`config.mk`:
```
export PLATFORM = asap7
export DESIGN_NAME = ssm_tile_scheduler
export DESIGN_NICKNAME = d
export VERILOG_FILES = /design/src/rtl/ssm_tile_scheduler.sv
export SDC_FILE = /design/constraint.sdc
export NUM_CORES = 1
export LEC_CHECK = 0
export ABC_AREA = 1
export BUFFER_PORTS_ARGS = -buffer_cell BUFx4_ASAP7_75t_R
export CAP_MARGIN = 20
export CORE_UTILIZATION = 30
export CORNER = TC
export DETAILED_ROUTE_END_ITERATION = 12
export MAX_ROUTING_LAYER = M5
export PLACE_DENSITY = 0.52
export SKIP_LAST_GASP = 1
export SLEW_MARGIN = 10
export SYNTH_ARGS = -nofsm -noshare
export SYNTH_HDL_FRONTEND = slang
export SYNTH_SLANG_ARGS = --single-unit
```
`constraint.sdc`:
```
# times in ps, capacitances in fF
create_clock -name clk -period 505 [get_ports clk]
set_clock_uncertainty 5 [all_clocks]
set_input_delay 126.25 -clock clk [delete_from_list [all_inputs] [get_ports clk]]
set_output_delay 126.25 -clock clk [all_outputs]
set_load 10 [all_outputs]
```
`src/rtl/ssm_tile_scheduler.sv`:
```
`default_nettype none
// ============================================================================
// Module   : ssm_tile_scheduler
// Purpose  : Walks the H x P head/channel space of the tiled FP16 SSM datapath
//            in H_tile x P_tile tiles. For each tile it pulses tile_start to
//            the tile engine, waits for tile_done, then moves to the next
//            tile (channels inner loop, heads outer loop). A full pass is
//            bracketed by busy and ends with a one-cycle done pulse.
// Ports    : clk        - clock, rising edge
//            rst        - asynchronous reset, active low
//            start      - begin a full pass (only looked at while idle)
//            abort      - cancel the current pass
//            tile_done  - engine pulse: current tile finished
//            tile_start - pulse to engine: compute tile at h_base/p_base
//            h_base     - first head index of the current tile
//            p_base     - first channel index of the current tile
//            tile_cnt   - tiles completed in this pass
//            busy       - pass in progress
//            done       - one-cycle pulse at pass completion
//            err        - sticky watchdog error
// Options  : SSM_TILE_TIMEOUT_EN - builds a per-tile watchdog of TIMEOUT_CYC
//            cycles; without it err is constant 0 and tiles wait forever.
// Revision : 1.0 - initial release
// ============================================================================
module ssm_tile_scheduler #(
  parameter int H           = 24,
  parameter int P           = 64,
  parameter int H_tile      = 12,
  parameter int P_tile      = 16,
  parameter int TIMEOUT_CYC = 4096,
  localparam int NT = (H / H_tile) * (P / P_tile),
  localparam int HW = $clog2(H),
  localparam int PW = $clog2(P),
  localparam int CW = $clog2(NT + 1)
) (
  input  logic          clk,
  input  logic          rst,
  input  logic          start,
  input  logic          abort,
  input  logic          tile_done,
  output logic          tile_start,
  output logic [HW-1:0] h_base,
  output logic [PW-1:0] p_base,
  output logic [CW-1:0] tile_cnt,
  output logic          busy,
  output logic          done,
  output logic          err
);

  localparam logic [HW-1:0] H_STEP   = HW'(H_tile);
  localparam logic [PW-1:0] P_STEP   = PW'(P_tile);
  localparam logic [PW-1:0] P_LAST   = PW'(P - P_tile);
  localparam logic [CW-1:0] CNT_LAST = CW'(NT - 1);

  typedef enum logic [1:0] {
    S_IDLE = 2'd0,
    S_WAIT = 2'd1,
    S_FIN  = 2'd2
  } state_t;

  state_t        state_q,      state_d;
  logic          tile_start_q, tile_start_d;
  logic [HW-1:0] h_base_q,     h_base_d;
  logic [PW-1:0] p_base_q,     p_base_d;
  logic [CW-1:0] tile_cnt_q,   tile_cnt_d;
  logic          busy_q,       busy_d;
  logic          done_q,       done_d;

`ifdef SSM_TILE_TIMEOUT_EN
  localparam int            WW      = $clog2(TIMEOUT_CYC + 1);
  // Compared against the count before increment, so the error fires on the
  // TIMEOUT_CYC-th waiting cycle of a tile.
  localparam logic [WW-1:0] WD_LAST = WW'(TIMEOUT_CYC - 1);

  logic          err_q, err_d;
  logic [WW-1:0] wd_q,  wd_d;
`else
  logic unused_timeout;
  assign unused_timeout = (TIMEOUT_CYC > 0);
`endif

  always_comb begin
    state_d      = state_q;
    tile_start_d = 1'b0;
    h_base_d     = h_base_q;
    p_base_d     = p_base_q;
    tile_cnt_d   = tile_cnt_q;
    busy_d       = busy_q;
    done_d       = 1'b0;
`ifdef SSM_TILE_TIMEOUT_EN
    err_d        = err_q;
    wd_d         = wd_q;
`endif

    case (state_q)
      S_IDLE: begin
        // tile_done and abort carry no meaning between passes.
        if (start) begin
          state_d      = S_WAIT;
          tile_start_d = 1'b1;
          busy_d       = 1'b1;
          h_base_d     = '0;
          p_base_d     = '0;
          tile_cnt_d   = '0;
`ifdef SSM_TILE_TIMEOUT_EN
          err_d        = 1'b0;
          wd_d         = '0;
`endif
        end
      end

      S_WAIT: begin
        if (abort) begin
          // Cancel wins over a tile finishing in the same cycle; the
          // completed-tile count is left for software to inspect.
          state_d  = S_IDLE;
          busy_d   = 1'b0;
          h_base_d = '0;
          p_base_d = '0;
        end else if (tile_done) begin
          tile_cnt_d = tile_cnt_q + CW'(1);
`ifdef SSM_TILE_TIMEOUT_EN
          wd_d       = '0;
`endif
          if (tile_cnt_q == CNT_LAST) begin
            state_d = S_FIN;
            busy_d  = 1'b0;
            done_d  = 1'b1;
          end else begin
            tile_start_d = 1'b1;
            if (p_base_q == P_LAST) begin
              p_base_d = '0;
              h_base_d = h_base_q + H_STEP;
            end else begin
              p_base_d = p_base_q + P_STEP;
            end
          end
        end
`ifdef SSM_TILE_TIMEOUT_EN
        else if (wd_q == WD_LAST) begin
          err_d   = 1'b1;
          state_d = S_IDLE;
          busy_d  = 1'b0;
        end else begin
          wd_d = wd_q + WW'(1);
        end
`endif
      end

      S_FIN: begin
        // done is already on the wire this cycle; indices and count hold
        // their final values unless the pass is cancelled here.
        state_d = S_IDLE;
        if (abort) begin
          h_base_d = '0;
          p_base_d = '0;
        end
      end

      default: begin
        state_d = S_IDLE;
        busy_d  = 1'b0;
      end
    endcase
  end

  always_ff @(posedge clk or negedge rst) begin
    if (!rst) begin
      state_q      <= S_IDLE;
      tile_start_q <= 1'b0;
      h_base_q     <= '0;
      p_base_q     <= '0;
      tile_cnt_q   <= '0;
      busy_q       <= 1'b0;
      done_q       <= 1'b0;
`ifdef SSM_TILE_TIMEOUT_EN
      err_q        <= 1'b0;
      wd_q         <= '0;
`endif
    end else begin
      state_q      <= state_d;
      tile_start_q <= tile_start_d;
      h_base_q     <= h_base_d;
      p_base_q     <= p_base_d;
      tile_cnt_q   <= tile_cnt_d;
      busy_q       <= busy_d;
      done_q       <= done_d;
`ifdef SSM_TILE_TIMEOUT_EN
      err_q        <= err_d;
      wd_q         <= wd_d;
`endif
    end
  end

  assign tile_start = tile_start_q;
  assign h_base     = h_base_q;
  assign p_base     = p_base_q;
  assign tile_cnt   = tile_cnt_q;
  assign busy       = busy_q;
  assign done       = done_q;
`ifdef SSM_TILE_TIMEOUT_EN
  assign err        = err_q;
`else
  assign err        = 1'b0;
`endif

endmodule
`default_nettype wire

```
After elaboration in Yosys (flattened, before gate mapping):

Cells that the tools add are included.

* register bits: 20
* output and inout bits: 19
* input bits: 5
* word-level logic and storage cells: 68

* equal/unequal tests: 12
* $add $sub $neg: 3
* reduce and logical (&&, ||, !) cells: 8
* bitwise operators: 1
* muxes and demuxes: 37

Operators by type and width (number)
* two-way mux 6 bit: 6
* two-way mux 5 bit: 6
* case mux 6 bit (3 select lines): 1
* case mux 5 bit (3 select lines): 1
* two-way mux 1 bit: 12
* two-way mux 4 bit: 3
* inequality test 3 bit, second input constant: 4
* two-way mux 2 bit: 4
* inequality test 2 bit, second input constant: 4
* case mux 4 bit (2 select lines): 1
* AND reduction 4 bit: 2
* adder 6 x 5 -> 6 bit, second input constant: 1
* == test 6 bit, second input constant: 1
* AND reduction 6 bit: 1
* adder 5 x 4 -> 5 bit, second input constant: 1
* AND reduction 5 bit: 1
* adder 4 x 1 -> 4 bit, second input constant: 1
* == test 4 x 3 -> 1 bit, second input constant: 1
* case mux 2 bit (2 select lines): 1
* case mux 1 bit (3 select lines): 1
* AND reduction 3 bit: 1
* nonzero test 3 bit: 1
* == test 2 x 1 -> 1 bit, second input constant: 1
* == test 2 bit, second input constant: 1
* other kinds (4): 4

Depth between registers and ports, before layout:

Gate-level depths: netlist (run 1).

* depth in word-level cells: 6
* depth in mapped cells: 9
* gate-level depth less buffers: 8

Worst setup path after synthesis (run 1):

Ideal clock, no wire load.

* path kind: input-to-reg
* from: in abort
* to: reg h_base_q[2] (netlist: h_base[2])
* library setup time: 28.3 ps
* cell stages on the path: 5
* arrival: 231.4 ps
* buffers on the path: 0
* slack: 240.3 ps
* data required time: 471.7 ps
* path through: INVx1 > AND4x1 > AND2x2 > NAND2x1 > OAI21x1

* word-level cells in the longest chain between the ends: 2
* elaborated cells between the ends (all ways): 7
* classes of those cells: eq/ne (4); mux (2); reduce/logical (1)

Ends and longest elaborated chain
* start, declared: line 39 `input logic abort,`
* inequality test 3 bit (no line) (tied with other cells)
* AND reduction 6 bit (no line) or case mux 5 bit (3 select lines) (tied branches)
* end signal, assigned: line 183 `h_base_q <= h_base_d;`
* end, declared: line 63 `logic [HW-1:0] h_base_q, h_base_d;`

Parallel ways exist; a longest one is shown, timed or not.
A chain may end at the register's enable or synchronous reset.

Worst setup path in the final report (run 1):

* from: reg p_base_q[4] (netlist: p_base[4])
* to: out p_base[4]

RTL lines
* start, declared: line 64 `logic [PW-1:0] p_base_q, p_base_d;`
* start signal, assigned: line 184 `p_base_q <= p_base_d;`
* end, declared: line 43 `output logic [PW-1:0] p_base,`

No word-level cell between the ends.

==> impl_metrics.ini, run 1 <==
[sta]
final_hold_viol_count = 0
grt_setup_unrepaired = no
finalSetupViolations = 0
period_share_pct = 63.3
layout_min_cycle_time_ps = 320
fmax_mhz = 3130
worst_pin_slew_ps = 99.5
fin_setup_tns_ps = 0
slew_viol_final = 0
maxSlewHeadroom_pct = 68.9
setup_ws_ps = 185

[route]
m3_length_um = 119
drc_errors = 0
routed_wl_um = 241
drtPass1Iterations = 2
ant_nets = 0
routedWlPerCell_um = 1.29
vias = 878
wl_m4_um = 12
drt-initial-drc-count = 4
via_per_inst = 4.70
drt-m2-wl_um = 97

[pwr]
pwr_density_cell_nw_per_um2 = 11100
irDropWorstVdd_v = 0.00123
power.switching_mw = 0.104
p_clk_share_pct = 11.8
internal_power_mw = 0.0927
seq_power_share_pct = 26.0
leakage_nw = 12.2
p_comb_share_pct = 62.2
switching_share_pct = 52.8
finalPower_mw = 0.196

[grt]
grt_max_degree = 15
grt_usage_pct = 5.30
grt_pass1_wl_um = 397
gr-total-overflow = 0
grt_pass1_vias = 868

[synth]
syn_avg_cell_area_um2 = 0.133
synth_flop_cell = DFFASRHQNx1
synth-seq-cells = 14
yosys_warnings = 1
synth_cell_type_count = 27
synth_cells = 107
netlist_area_um2 = 14.2
synthArstFlopShare_pct = 100
ys_seq_area_share_pct = 37.3

[placed_design]
gp_congestion = 0.531
place_area_um2 = 17.3
portBuffers = 16
dp_hpwl_um = 202
pre_cts_slack_ps = 198

[clock_tree]
hold_buffers = 0
htreeDepth = 1
cts_buffer_depth = 2
cts.clk_slew.worst_paths_ps = 27
cts_tree = done
cts_buffers = 3
clock-sinks = 14
postCtsSetupBuffers = 0
post_cts_resized = 0
root_buffer = BUFx2
clkLatencyLatePin_ps = 43

[worst_setup_path]
cp.required_ps = 374
worstSetupEndpointType = output port
start_kind = flip-flop
cp_max_fo = 5
crit_arrival_ps = 189
crit_type = reg -> out

[floorplan]
dieArea_um2 = 78.9
num_io_pins = 24
core_area_um2 = 45.9
die_h_um = 8.88
num_rows = 25
die_w_um = 8.88
start_util_pct = 31.0

[run_status]
status = finished clean

[flow_run]
maxCapViolations = 0

[cells_and_area]
final_cell_mix = 16 x BUFx4, 15 x NAND2x1, 14 x DFFASRHQNx1, 14 x TIEHIx1, 13 x INVx1
final_nets = 143
final_common_cell = BUFx4
diodes = 0
fin_util_pct = 38.6
final_area_um2 = 17.7
area_growth_pct = 24.7
fillerInstances = 260
drive_gt1_share_pct = 32.8

[worst_hold_path]
hp-class = reg -> reg
## sequential cells by signal, summed over array words and instances (netlist names)
| signal | count |
|---|---|
| done | 1 |
| h_base | 3 |
| p_base | 2 |
| state_q | 2 |
| tile_cnt | 4 |
| tile_start | 1 |
| busy | 1 |
## layer usage
metal / track usage, % / up-vias / part of all wire (%)
M5: 1.16 / 0 / 5.0
M4: 1.85 / 13 / 5.0
M6: - / 0 / 0
M2: 8.34 / 477 / 40
M3: 8.41 / 31 / 49
M7: - / - / 0
M1: - / 357 / -
## final cells by class
type	count	area (um^2)	area share [%]
Sequential cell	14	5.31	29.9
Tap cell	50	1.46	8.22
Timing Repair Buffer	16	1.63	9.21
Tie cell	21	0.919	5.18
Clock buffer	4	0.394	2.22
Inverter	20	1.06	6.00
Multi-Input combinational cell	62	6.95	39.2
## path summary, 6_finish.rpt
check | start | end | slack, ps | cells after the start
setup / recovery | p_base[4] | p_base[4] | 185 | 2
min in group asynchronous | rst | tile_cnt[3] | 76 | 1
max in group asynchronous | rst | h_base[3] | 401 | 1
hold / removal | h_base[4] | h_base[4] | 52 | 1
hold reg to reg | h_base[4] | h_base[4] | 52 | 1
setup reg to reg | state_q[0] | tile_cnt[0] | 231 | 7
## worst max-delay path, cell delays in order, from the launching register on
cell         delay (ps)
DFFASRHQNx1          71
INVx1                30
BUFx4                44
## cell usage after synthesis (2+ instances only)
cell type	n	share of area, %
OAI21x1	6	4.9
BUFx6f	2	2.1
AND2x2	3	1.8
AO21x1	7	4.3
BUFx2	7	3.6
INVx2	4	1.6
AND3x1	2	1.2
NAND3x1	3	3.4
NAND2x1	15	9.2
INVx1	13	4.0
NAND2x2	6	6.2
AOI21x1	2	1.6
NOR2x1	6	3.7
DFFASRHQNx1	14	37
NOR2x2	3	3.1
OA21x2	2	1.4
XOR2x2	2	2.3
## stage by stage
step,hold slack (ps),cells
floorplan,49.8,126
global placement,53.1,183
detailed placement,53.1,183
CTS,52.1,187
global route,53.4,187
finish,52.4,187
## power groups by stage
stage | registers, mW | logic [mW] | clock network [mW]
final | 0.0510 | 0.122 | 0.0232
after global routing | 0.0519 | 0.127 | 0.0246
after CTS | 0.0513 | 0.123 | 0.0239
after detailed placement | 0.0521 | 0.123 | 0
after global placement | 0.0519 | 0.123 | 0
after floorplan | 0.0473 | 0.109 | 0
## logic make-up (layout without fill, tap and decap cells)
group                     count (synthesis)  in the layout  synth area share [%]
xor gates and xnor gates                  2              2                  2.26
AOI/OAI and AO/OA                        20             20                  15.3
and+or+nand+nor                          40             40                  31.4
DFF                                      14             14                  37.3
other                                     2             21                 0.615
buffers and inverters                    29             40                  13.1
No activity file was read; power rests on OpenSTA's default activity.
==> inputs of run 2 (changes only) <==
- clock period: 505 -> 324 ps (I/O delays scaled with it)
==> run 2 against run 1 <==
  * Register-to-register slack got worse by 170 ps
  * Non-clock buffer count did not move
  * Largest power group unchanged
  * Highest routed layer unchanged
  * Sequential power rose by 56%
  * Largest cell class unchanged
  * Combinational power rose by 57%
==> impl_metrics.ini, run 2 (synthesis gave the netlist of run 1 again) <==
[floorplan]
die_h_um = 8.88
dieArea_um2 = 78.9
die_w_um = 8.88
num_rows = 25
num_io_pins = 24
start_util_pct = 31.0
core_area_um2 = 45.9

[route]
routedWlPerCell_um = 1.32
drc_errors = 0
vias = 895
routed_wl_um = 246
drtPass1Iterations = 2
drt-initial-drc-count = 24
ant_nets = 0
via_per_inst = 4.79

[grt]
grt_pass1_wl_um = 402
grt_pass1_vias = 933
gr-total-overflow = 0
grt_usage_pct = 5.53
grt_max_degree = 15

[sta]
setup_ws_ps = 51.1
finalSetupViolations = 0
layout_min_cycle_time_ps = 273
worst_pin_slew_ps = 97.6
slew_viol_final = 0
grt_setup_unrepaired = no
final_hold_viol_count = 0
period_share_pct = 84.2
fmax_mhz = 3660
maxSlewHeadroom_pct = 69.5
fin_setup_tns_ps = 0

[clock_tree]
postCtsSetupBuffers = 0
cts_tree = done
root_buffer = BUFx2
htreeDepth = 1
post_cts_resized = 0
cts.clk_slew.worst_paths_ps = 26
cts_buffer_depth = 2
cts_buffers = 3
hold_buffers = 0
clock-sinks = 14
clkLatencyLatePin_ps = 43

[cells_and_area]
drive_gt1_share_pct = 32.8
largest_reg_flops = 4
final_nets = 143
diodes = 0
final_cell_mix = 16 x BUFx4, 15 x NAND2x1, 14 x DFFASRHQNx1, 14 x TIEHIx1, 13 x INVx1
area_growth_pct = 24.7
fin_cells = 187
final_common_cell = BUFx4

[worst_setup_path]
crit_arrival_ps = 187
cp.required_ps = 238
rr_worst_depth = 6
worstSetupEndpointType = output port
start_kind = flip-flop
cp_max_fo = 4
crit_type = reg -> out

[pwr]
irDropWorstVdd_v = 0.00278
finalPower_mw = 0.307
leakage_nw = 12.2
pwr_density_cell_nw_per_um2 = 17300

[worst_hold_path]
hp-class = in -> async

[run_status]
status = finished clean

[flow_run]
maxCapViolations = 0

[placed_design]
pre_cts_slack_ps = 60.5
dp_cells = 183
portBuffers = 16
gp_congestion = 0.543
dp_hpwl_um = 208
## run 2: path summary, 6_finish.rpt
path | from | end | slack (ps)
max | h_base[2] | h_base[2] | 51
min | rst | tile_cnt[3] | 31
max reg2reg | state_q[1] | tile_cnt[0] | 57
min reg2reg | h_base[4] | h_base[4] | 51
max in group asynchronous | rst | state_q[1] | 267
min in group clk | h_base[4] | h_base[4] | 51
## run 2: power breakdown
group	total [mW]	switching, mW	internal, mW
registers	0.0797	0.0179	0.0618
clock network	0.0365	0.0168	0.0198
logic	0.191	0.128	0.0628
total	0.307	0.163	0.144
## run 2: stage by stage
step                utilization, %  area (um^2)  hold slack, ps
global route                  38.6         17.7            28.4
global placement              37.7         17.3            52.7
floorplan                        -         15.0            49.8
finish                        38.6         17.7            31.0
detailed placement            37.7         17.3            52.4
CTS                           38.6         17.7            30.0
## run 2: routing by layer
| layer | routed length (um) | vias up | track usage (%) |
|---|---|---|---|
| M7 | 0 | - | - |
| M6 | 0 | 0 | - |
| M5 | 11 | 0 | 2.10 |
| M4 | 9 | 16 | 1.37 |
| M3 | 126 | 29 | 8.90 |
| M2 | 98 | 493 | 8.28 |
| M1 | - | 357 | - |
## run 2: layout make-up
| cell class | instances | area [um^2] |
|---|---|---|
| Clock buffer | 4 | 0.394 |
| Tie cell | 21 | 0.919 |
| Tap cell | 50 | 1.46 |
| Sequential cell | 14 | 5.31 |
| Timing Repair Buffer | 16 | 1.63 |
| Fill cell | 247 | 28.2 |
| Multi-Input combinational cell | 62 | 6.95 |
| Inverter | 20 | 1.06 |
## run 2: critical path: stages (launching register included)
cell and delay, ps:
DFFASRHQNx1 79, INVx1 24, BUFx4 40
